$ cat config.mk
export PLATFORM = ihp-sg13g2
export DESIGN_NAME = fifo_stream_reader
export DESIGN_NICKNAME = d
export VERILOG_FILES = /design/src/rtl/fifo_stream_reader.sv
export SDC_FILE = /design/constraint.sdc
export NUM_CORES = 1
export LEC_CHECK = 0
export BUFFER_PORTS_ARGS = -buffer_cell sg13g2_buf_4
export CORE_UTILIZATION = 45
export DETAILED_ROUTE_END_ITERATION = 10
export PLACE_DENSITY_LB_ADDON = 0.1
export SLEW_MARGIN = 20
export SYNTH_ARGS = -nofsm -noshare
export SYNTH_HDL_FRONTEND = slang
export SYNTH_SLANG_ARGS = --single-unit
export TNS_END_PERCENT = 20
$ cat constraint.sdc
create_clock -name clk_i -period 1.1 [get_ports clk_i]
set_input_delay 0.165 -clock clk_i [delete_from_list [all_inputs] [get_ports clk_i]]
set_output_delay 0.165 -clock clk_i [all_outputs]
set_load 0.05 [all_outputs]
$ cat src/rtl/fifo_stream_reader.sv
// Prefetching read adapter: turns a FIFO read port with latency 0, 1 or 2 into a valid/ready stream.
// Define FIFO_STREAM_READER_FLUSH_EN to add flush_i, which drops buffered and in-flight words.

module fifo_stream_reader_chk #(
    parameter int OCC_W     = 2,
    parameter int BUF_DEPTH = 3
) (
    input  logic             clk_i,
    input  logic             rst_i,
    input  logic             capture_i,
    input  logic [OCC_W-1:0] occupancy_i
);

    // The read credit must never let a returning word land in a full buffer
    a_no_overflow: assert property (
        @(posedge clk_i) disable iff (rst_i)
        !(capture_i && (occupancy_i == OCC_W'(BUF_DEPTH)))
    );

endmodule

module fifo_stream_reader #(
    parameter int WIDTH        = 8,
    parameter int READ_LATENCY = 1
) (
    input  logic                                clk_i,
    input  logic                                rst_i,
    input  logic                                fifo_empty_i,
    output logic                                fifo_rd_en_o,
    input  logic [WIDTH-1:0]                    fifo_rd_data_i,
    output logic                                out_valid_o,
    input  logic                                out_ready_i,
    output logic [WIDTH-1:0]                    out_data_o,
    output logic [$clog2(READ_LATENCY+3)-1:0]   occupancy_o
`ifdef FIFO_STREAM_READER_FLUSH_EN
    ,
    input  logic                                flush_i
`endif
);

    localparam int BUF_DEPTH = READ_LATENCY + 2;
    localparam int OCC_W     = $clog2(READ_LATENCY + 3);
    localparam int PTR_W     = $clog2(BUF_DEPTH);
    localparam int TRK_W     = (READ_LATENCY == 0) ? 1 : READ_LATENCY;
    localparam int SUM_W     = OCC_W + 1;

    function automatic logic [PTR_W-1:0] ptr_inc(input logic [PTR_W-1:0] ptr);
        if (ptr == PTR_W'(BUF_DEPTH - 1)) begin
            return '0;
        end else begin
            return ptr + PTR_W'(1);
        end
    endfunction

    logic             flush_s;
    logic [WIDTH-1:0] buf_q [BUF_DEPTH];
    logic [PTR_W-1:0] head_q, head_d;
    logic [PTR_W-1:0] tail_q, tail_d;
    logic [OCC_W-1:0] occ_q, occ_d;
    logic             valid_q;
    logic [TRK_W-1:0] trk_q, trk_d;
    logic [SUM_W-1:0] inflight_s;
    logic             credit_ok_s;
    logic             rd_en_s;
    logic             capture_s;
    logic             pop_s;

`ifdef FIFO_STREAM_READER_FLUSH_EN
    assign flush_s = flush_i;
`else
    assign flush_s = 1'b0;
`endif

    // Tracker stage i set means a word requested i+1 cycles ago is still on its way
    generate
        if (READ_LATENCY == 0) begin : g_trk_none
            assign trk_d     = 1'b0;
            assign capture_s = rd_en_s;
        end else if (READ_LATENCY == 1) begin : g_trk_one
            assign trk_d     = flush_s ? 1'b0 : rd_en_s;
            assign capture_s = trk_q[0];
        end else begin : g_trk_multi
            assign trk_d     = flush_s ? '0 : {trk_q[TRK_W-2:0], rd_en_s};
            assign capture_s = trk_q[TRK_W-1];
        end
    endgenerate

    // Count words already requested but not yet returned
    always_comb begin
        inflight_s = '0;
        for (int i = 0; i < TRK_W; i++) begin
            inflight_s = inflight_s + SUM_W'(trk_q[i]);
        end
    end

    // Reserve a slot for every in-flight word so a return can never overflow
    assign credit_ok_s = (({1'b0, occ_q} + inflight_s) < SUM_W'(BUF_DEPTH));
    assign rd_en_s     = !rst_i && !fifo_empty_i && !flush_s && credit_ok_s;
    assign pop_s       = valid_q && out_ready_i;

    // Pointer and occupancy next state; flush returns everything to empty
    always_comb begin
        head_d = head_q;
        tail_d = tail_q;
        occ_d  = occ_q;
        if (flush_s) begin
            head_d = '0;
            tail_d = '0;
            occ_d  = '0;
        end else begin
            if (capture_s) begin
                tail_d = ptr_inc(tail_q);
            end else begin
                tail_d = tail_q;
            end
            if (pop_s) begin
                head_d = ptr_inc(head_q);
            end else begin
                head_d = head_q;
            end
            case ({capture_s, pop_s})
                2'b10:   occ_d = occ_q + OCC_W'(1);
                2'b01:   occ_d = occ_q - OCC_W'(1);
                default: occ_d = occ_q;
            endcase
        end
    end

    // Control state; valid is precomputed from next occupancy so it leaves a flop
    always_ff @(posedge clk_i or posedge rst_i) begin
        if (rst_i) begin
            head_q  <= '0;
            tail_q  <= '0;
            occ_q   <= '0;
            valid_q <= 1'b0;
            trk_q   <= '0;
        end else begin
            head_q  <= head_d;
            tail_q  <= tail_d;
            occ_q   <= occ_d;
            valid_q <= (occ_d != '0);
            trk_q   <= trk_d;
        end
    end

    // Prefetch storage; a word returning during flush is discarded
    always_ff @(posedge clk_i or posedge rst_i) begin
        if (rst_i) begin
            for (int i = 0; i < BUF_DEPTH; i++) begin
                buf_q[i] <= '0;
            end
        end else if (capture_s && !flush_s) begin
            buf_q[tail_q] <= fifo_rd_data_i;
        end
    end

    assign fifo_rd_en_o = rd_en_s;
    assign out_valid_o  = valid_q;
    assign out_data_o   = buf_q[head_q];
    assign occupancy_o  = occ_q;

    fifo_stream_reader_chk #(
        .OCC_W     (OCC_W),
        .BUF_DEPTH (BUF_DEPTH)
    ) u_chk (
        .clk_i       (clk_i),
        .rst_i       (rst_i),
        .capture_i   (capture_s),
        .occupancy_i (occ_q)
    );

endmodule

==> results of run 1 <==
==> per-layer routing <==
layer / up-vias / track usage (%)
Metal1: 541 / -
Metal2: 424 / 12.8
Metal3: 6 / 7.60
Metal4: 0 / 0
Metal5: - / 0
==> worst max path at each step <==
stage / from / to / cells past startpoint
final: head_q[1] / out_data_o[7] / 5
after global routing: head_q[1] / out_data_o[7] / 5
after CTS: head_q[1] / out_data_o[7] / 5
after detailed placement: capture_s / buf_q[7] / 2
after global placement: head_q[1] / out_data_o[7] / 4
after floorplan: occupancy_o[0] / capture_s / 2
==> state kept, by name (all words and copies together), names as in the netlist <==
register and cells:
occupancy_o 2, capture_s 1, buf_q 24, out_valid_o 1, head_q 2, tail_q 2
==> worst max-delay path, stage by stage (launching register included) <==
cell and delay [ps]:
dfrbpq_2 210, buf_4 100, nor2b_1 60, a21oi_1 40, o21ai_1 120, buf_4 160
==> cells by family (layout without fill, tap and decap cells) <==
family,Yosys count,in the layout,share of synthesized area (%)
compound gates,21,21,7.32
xor+xnor,3,3,1.60
buf+inv,12,53,4.72
flops,32,32,57.5
mux,26,26,17.3
simple gates,31,31,11.6
==> cell usage after synthesis <==
library cell	count	share of area, %
dfrbpq_1	32	57
mux2_1	26	17
a21oi_1	9	3.0
nand3b_1	9	4.2
o21ai_1	9	3.0
nor2b_1	8	2.7
buf_2	4	1.3
inv_1	3	0.60
a21o_1	2	0.93
buf_1	2	0.53
buf_8	2	1.7
nand2_1	2	0.53
nand2b_1	2	0.67
nor2_1	2	0.53
nor2b_2	2	0.93
nor3_1	2	0.67
or2_1	2	0.67
xnor2_1	2	1.1
a22oi_1	1	0.40
and2_1	1	0.33
buf_4	1	0.53
nand2_2	1	0.40
xor2_1	1	0.53
==> power groups by stage <==
stage | combinational, mW | sequential, mW | clock [mW]
detailed placement | 1.93 | 2.61 | 0
CTS | 1.97 | 2.60 | 0.572
global route | 2.16 | 2.65 | 0.621
floorplan | 1.34 | 2.58 | 0
global placement | 1.91 | 2.60 | 0
finish | 2.01 | 2.59 | 0.564
==> area by class of cell <==
type,instances,share of cell area [%]
Multi-Input combinational cell,81,31.2
Timing Repair Buffer,41,17.0
Inverter,3,0.492
Sequential cell,32,47.4
Clock buffer,9,3.93
==> timing repair <==
action,CTS,global route
endpoints found under the setup margin,8,8
endpoints found under the hold margin,0,0
resized for setup,8,6
cloned,0,0
pin swaps,0,3
setup buffers,0,3
hold buffers,0,0
==> metrics by stage <==
| step | worst slack, ps | hold slack [ps] | cells | total power, mW |
|---|---|---|---|---|
| 3_3_place_gp | 141 | 306 | 154 | 4.51 |
| 6_report | 40.6 | 142 | 166 | 5.17 |
| 4_1_cts | -2.21 | 137 | 163 | 5.14 |
| 3_5_place_dp | 124 | 308 | 154 | 4.54 |
| 5_1_grt | -47.7 | 128 | 166 | 5.43 |
| 2_1_floorplan | 30.3 | 288 | 125 | 3.92 |
==> reports/qor.yml, run 1 <==
drt:
  ant_nets: 0
  wl_metal4_um: 23
  highest_layer: "Metal4"
  metal3WireLength_mm: 1.76
  dr.first_iter.drc_count: 29
  wl_metal2_mm: 2.43
  viasPerCell: 5.85
  vias: 971
  wire_per_inst_um: 25.3
  first_pass_iters: 4
  drc: 0
  drt_wl_total_mm: 4.21
grt:
  grt_pass1_vias: 1067
  grt_overflow: 0
  grt_max_degree: 9
  grt_pass1_wl_mm: 6.62
  grt_use_total_pct: 4.94
  grt_antenna_before_repair: 0
clock_network:
  clkLatencyLatePin_ps: 220
  clk_pin_slew_worst_paths_ps: 40
  cts_buffers: 9
  cts.sinks: 32
  cts_tree: "done"
  htreeDepth: 3
  cts-root-buf: "buf_4"
  cts_buffer_depth: 2
logic_synthesis:
  synth_fp_nets: 137
  synth_cells: 125
  synth-warning-count: 1
  synth_area_per_cell_sq_um: 21.8
  seq_area_frac_synth_pct: 57.5
  synth_area_sq_um: 2730
  ys_ff_latch: 32
  yosysUniqueCellTypes: 23
floorplan:
  die_area_sq_um: 12700
  nWellTaps: 0
  initial_core_util_pct: 46.7
  die_h_um: 113
  design.core.area_sq_um: 5840
  rows: 20
  ios: 24
  die_width_um: 113
power:
  leakagePower_nw: 180
  swShare_pct: 29.3
  pwr-share-clk_pct: 10.9
  p_seq_share_pct: 50.2
  power_density_nw_per_um2: 1560
  irDropWorstVdd_uv: 7240
  power_frac_comb_pct: 38.9
  p_switching_mw: 1.51
  internal_power_mw: 3.65
placed_design:
  dpl_cell_area_sq_um: 3110
  hpwl_mm: 3.11
  io_buffers: 23
  gp_congestion: 0.473
min_path:
  holdPathStages: 2
  hp-class: "primary input to register"
  hold_start: "fifo_rd_data_i[6]"
  hold_end: "buf_q[6]"
critical_path:
  r2r_cells: 2
  reg2reg_to: "buf_q[7]"
  path_class: "register to output port"
  cp_max_fo: 7
  arrival_ps: 890
  cp-end-kind: "output port"
  cp-start-kind: "register"
  reg2reg_slack_ps: 120
  required_ps: 940
  r2r-start: "tail_q[0]"
finish:
  finalInstanceArea_sq_um: 3320
  synthToLayoutAreaGrowth_pct: 21.8
  drive_gt1_share_pct: 28.9
  finalCoreUtilization_pct: 56.8
  final_cell_mix: "buf_4, dfrbpq_1, mux2_1"
  seq_area_sq_um: 1570
  multi_input_area_sq_um: 1040
  final_common_cell: "buf_4"
  fin_nets: 180
  fillCellCount: 316
  n_antenna_cell: 0
sta:
  post-route-period-util_pct: 96.3
  rsz0062_at_grt: "yes"
  fmax_mhz: 944
  setup_viol: 0
  hold_viol: 0
  fin_crit_ps: 1060
  drv_slew: 0
  fin_skew_ps: 5.42
  relSlewSlack_pct: 80.6
  worstMarginPinSlew_ps: 485
  drv_fanout: 0
  setup_tns_ps: 0
run:
  maxCapViolCount: 0
outcome:
  outcome: "finished clean"
Note: power is estimated with default switching activity, not from simulation.
==> inputs of run 2 (changes only) <==
--- a/config.mk
+++ b/config.mk
@@ -8,6 +8,7 @@
 export BUFFER_PORTS_ARGS = -buffer_cell sg13g2_buf_4
 export CORE_UTILIZATION = 45
 export DETAILED_ROUTE_END_ITERATION = 10
+export MAX_ROUTING_LAYER = Metal4
 export PLACE_DENSITY_LB_ADDON = 0.1
 export SLEW_MARGIN = 20
 export SYNTH_ARGS = -nofsm -noshare
==> reports/qor.yml, run 2 (same netlist as run 1, synthesis figures left out) <==
outcome:
  outcome: "finished clean"
drt:
  wire_per_inst_um: 25.3
  dr.first_iter.drc_count: 25
  drc: 0
  first_pass_iters: 4
  viasPerCell: 5.81
  vias: 964
  drt_wl_total_mm: 4.21
  ant_nets: 0
grt:
  grt_overflow: 0
  grt_use_total_pct: 6.88
  metal3_usage_pct: 7.60
  grt_antenna_before_repair: 0
  use_metal4_pct: 0
  grt_pass1_vias: 1069
  grt_pass1_wl_mm: 6.62
  busiest_layer: "Metal2"
  grt_max_degree: 9
  grtUsagemetal2_pct: 12.8
min_path:
  holdPathStages: 2
  hp-class: "primary input to register"
  hold_start: "fifo_rd_data_i[6]"
  hold_end: "buf_q[6]"
critical_path:
  reg2reg_to: "buf_q[7]"
  cp-end-kind: "output port"
  required_ps: 940
  r2r_cells: 2
  cp-start-kind: "register"
  reg2reg_slack_ps: 120
  r2r-start: "tail_q[0]"
  startpoint: "head_q[1]"
  path_class: "register to output port"
  arrival_ps: 890
  cp_max_fo: 7
floorplan:
  die_area_sq_um: 12700
  rows: 20
  design.core.area_sq_um: 5840
  die_h_um: 113
  initial_core_util_pct: 46.7
  nWellTaps: 0
  die_width_um: 113
  ios: 24
sta:
  rsz0062_at_grt: "yes"
  hold_viol: 0
  whs_ps: 142
  setup_ws_ps: 40.5
  drv_fanout: 0
  fin_crit_ps: 1060
  worstMarginPinSlew_ps: 487
  setup_tns_ps: 0
  post-route-period-util_pct: 96.3
  relSlewSlack_pct: 80.6
  fmax_mhz: 944
  drv_slew: 0
  fin_skew_ps: 5.37
  setup_viol: 0
power:
  leakagePower_nw: 180
  irDropWorstVdd_uv: 7240
  p_switching_mw: 1.51
  power_density_nw_per_um2: 1560
  power_frac_comb_pct: 38.9
  internal_power_mw: 3.65
  p_seq_share_pct: 50.2
  p_total_mw: 5.17
  pwr-share-clk_pct: 10.9
  swShare_pct: 29.3
clock_network:
  cts.sinks: 32
  clk_pin_slew_worst_paths_ps: 40
  htreeDepth: 3
  cts-root-buf: "buf_4"
  cts_buffer_depth: 2
  cts_buffers: 9
  clkLatencyLatePin_ps: 220
  cts_tree: "done"
finish:
  finalCoreUtilization_pct: 56.8
  final_common_cell: "buf_4"
  largest_reg_flops: 24
  fin_nets: 180
  finalInstanceArea_sq_um: 3320
  final_cell_mix: "buf_4, dfrbpq_1, mux2_1"
  fillCellCount: 316
  n_antenna_cell: 0
  seq_area_sq_um: 1570
  drive_gt1_share_pct: 28.9
  synthToLayoutAreaGrowth_pct: 21.8
  largest_register: "buf_q"
  multi_input_area_sq_um: 1040
  fin_cells: 166
placed_design:
  dp_cells: 154
  gp_congestion: 0.584
  place_ws_ps: 124
  io_buffers: 23
  hpwl_mm: 3.11
  dpl_cell_area_sq_um: 3110
run:
  maxCapViolCount: 0
## run 2: cell counts in the layout (fill, tap and decap cells not counted)
Identical to the previous run, type by type.
## run 2: power by group through the flow
stage	Clock [mW]	Combinational, mW	Sequential [mW]
after floorplan	0	1.34	2.58
after global placement	0	1.91	2.60
after detailed placement	0	1.93	2.61
after CTS	0.572	1.97	2.60
after global routing	0.621	2.16	2.65
final	0.564	2.01	2.59
## run 2: critical path, cell delays in order (launching register included)
cell and delay (ps):
dfrbpq_2 210, buf_4 100, nor2b_1 60, a21oi_1 40
o21ai_1 120, buf_4 160
## run 2: how the worst max path moves through the flow
| stage | depth (start not counted) | endpoint | slack (ps) |
|---|---|---|---|
| detailed placement | 2 | buf_q[7] | 120 |
| finish | 5 | out_data_o[7] | 40 |
| CTS | 5 | out_data_o[7] | -2 |
| floorplan | 2 | capture_s | 30 |
| global placement | 4 | out_data_o[7] | 140 |
| global route | 5 | out_data_o[7] | -50 |
## run 2: repair_timing
action / CTS / global route
pin swaps: 0 / 3
hold buffers: 0 / 0
gates cloned: 0 / 0
resized for setup: 8 / 6
setup endpoints to repair: 8 / 8
setup buffers: 0 / 3
## run 2: cell type report
cell class              count  share of cell area [%]
clock buffers               9                    3.93
multi-input cells          81                    31.2
repair buffers             41                    17.0
flip-flops and latches     32                    47.4
inverters                   3                   0.492
## run 2: layer usage
metal / wire length, um / share of wire, %
Metal2: 2430 / 58
Metal3: 1750 / 42
Metal4: 29 / 0.69
Metal5: 0 / 0
==> inputs of run 3 (changes only) <==
--- a/config.mk
+++ b/config.mk
@@ -5,6 +5,7 @@
 export SDC_FILE = /design/constraint.sdc
 export NUM_CORES = 1
 export LEC_CHECK = 0
+export ABC_AREA = 1
 export BUFFER_PORTS_ARGS = -buffer_cell sg13g2_buf_4
 export CORE_UTILIZATION = 45
 export DETAILED_ROUTE_END_ITERATION = 10
==> reports/qor.yml, run 3 <==
power:
  power_density_nw_per_um2: 1580
  internal_power_mw: 3.58
  p_seq_share_pct: 49.3
  swShare_pct: 31.8
  irDropWorstVdd_uv: 8710
  power_frac_comb_pct: 39.9
  leakagePower_nw: 181
  pwr-share-clk_pct: 10.8
  p_switching_mw: 1.67
drt:
  drc: 0
  ant_nets: 0
  wire_per_inst_um: 22.1
  viasPerCell: 5.71
  first_pass_iters: 4
  dr.first_iter.drc_count: 61
  drt_wl_total_mm: 4.64
  vias: 1200
sta:
  drv_fanout: 0
  fmax_mhz: 930
  relSlewSlack_pct: 91.0
  worstMarginPinSlew_ps: 226
  fin_crit_ps: 1080
  drv_slew: 0
  setup_viol: 0
  hold_viol: 0
  rsz0062_at_grt: "yes"
  post-route-period-util_pct: 97.7
  setup_tns_ps: 0
  fin_skew_ps: 3.94
clock_network:
  htreeDepth: 3
  cts_tree: "done"
  hold_buffers: 0
  cts_buffer_depth: 2
  cts-root-buf: "buf_4"
  clkLatencyLatePin_ps: 230
  cts.sinks: 32
  cts_buffers: 9
  clk_pin_slew_worst_paths_ps: 40
floorplan:
  design.core.area_sq_um: 5840
  rows: 20
  die_width_um: 113
  die_h_um: 113
  die_area_sq_um: 12700
  initial_core_util_pct: 46.6
  ios: 24
  nWellTaps: 0
critical_path:
  required_ps: 940
  arrival_ps: 910
  cp-start-kind: "register"
  slowest_stage: "dfrbpq_2"
  worst-path-buf-inv: 2
  critPathTopFamily: "simple AND/OR/NAND/NOR gates"
  crit_chain: "nor2b_2, buf_2, nand2_1, nand3_1, buf_8"
  cp-end-kind: "output port"
  cp_max_fo: 4
  critPathMaxStageDelay_ps: 210
  path_class: "register to output port"
grt:
  grt_pass1_vias: 1285
  grt_antenna_before_repair: 0
  grt_overflow: 0
  grt_pass1_wl_mm: 7.62
  grt_max_degree: 9
  grt_use_total_pct: 7.99
finish:
  final_common_cell: "nand2_1"
  drive_gt1_share_pct: 25.7
  finalInstanceArea_sq_um: 3320
  n_antenna_cell: 0
  fin_nets: 224
  largest_reg_flops: 24
  synthToLayoutAreaGrowth_pct: 21.9
  largest_register: "buf_q"
  final_cell_mix: "nand2_1, o21ai_1, dfrbpq_1, buf_4, inv_1"
placed_design:
  io_buffers: 23
  gp_congestion: 0.578
  hpwl_mm: 3.44
  dpl_cell_area_sq_um: 2990
logic_synthesis:
  synthFlopType: "dfrbpq_1"
  synth_fp_nets: 176
  yosys-top-cells-area: "dfrbpq_1, nand2_1, o21ai_1"
  synth-warning-count: 1
  synth_area_sq_um: 2720
  synth_cells: 164
  seq_area_frac_synth_pct: 57.6
  synth_largest_area_cell: "dfrbpq_1"
  yosysUniqueCellTypes: 17
  synth_top_area_share_pct: 57.6
  synthMostInstantiatedCell: "nand2_1"
  ys_ff_latch: 32
  synthTopCellsByCount: "nand2_1, dfrbpq_1, o21ai_1, inv_1, nand3_1"
  synth_area_per_cell_sq_um: 16.6
min_path:
  hp-class: "primary input to register"
run:
  maxCapViolCount: 0
outcome:
  outcome: "finished clean"
==> run 3: area by class of cell <==
| type | count | area [sq um] |
|---|---|---|
| fillers | 317 | 2530 |
| flip-flops and latches | 32 | 1570 |
| repair buffers | 43 | 590 |
| inverters | 20 | 123 |
| multi-input cells | 106 | 900 |
| clock buffers | 9 | 131 |
==> run 3: path summary, 6_finish.rpt <==
path,from,to,slack [ps],cells past startpoint
min reg2reg,buf_q[20],buf_q[20],290,2
min in group asynchronous,rst_i,buf_q[23],290,2
max,head_q[0],out_data_o[5],20,5
min,fifo_empty_i,capture_s,90,2
max in group asynchronous,rst_i,tail_q[0],510,3
max reg2reg,capture_s,buf_q[4],220,3
==> run 3: cells by family after synthesis <==
| group | Yosys count | synth area share (%) |
|---|---|---|
| and+or+nand+nor | 75 | 21.5 |
| buffers and inverters | 26 | 10.3 |
| xor gates and xnor gates | 1 | 0.533 |
| DFF | 32 | 57.6 |
| AOI/OAI and AO/OA | 30 | 10.1 |
==> run 3: routing by layer <==
layer / wire, um / up-vias / GRT usage [%] / part of all wire, %
Metal4: 21 / 0 / 0 / 0.45
Metal1: - / 638 / - / -
Metal5: 0 / - / - / 0
Metal3: 2090 / 12 / 9.27 / 45
Metal2: 2530 / 550 / 14.3 / 54
==> run 3: power groups by stage <==
| stage | Clock (mW) | Combinational, mW | Sequential (mW) |
|---|---|---|---|
| after floorplan | 0 | 1.13 | 2.60 |
| after global placement | 0 | 1.69 | 2.58 |
| after detailed placement | 0 | 1.72 | 2.59 |
| after CTS | 0.578 | 1.98 | 2.57 |
| after global routing | 0.634 | 2.27 | 2.63 |
| final | 0.567 | 2.10 | 2.59 |
==> run 3: stage by stage <==
stage	util [%]	hold WS (ps)	setup WS, ps	std cells	power [mW]
2_1_floorplan	-	266	150	164	3.73
3_3_place_gp	51.2	281	195	193	4.27
3_5_place_dp	51.2	282	153	193	4.30
4_1_cts	55.5	74.4	1.70	208	5.13
5_1_grt	56.8	69.7	-36.7	210	5.54
6_report	56.8	86.6	24.8	210	5.25
==> run 3: timing repair <==
item	CTS	global route
setup buffers	6	2
endpoints found under the setup margin	6	9
pin swaps	3	5
resized for setup	5	13
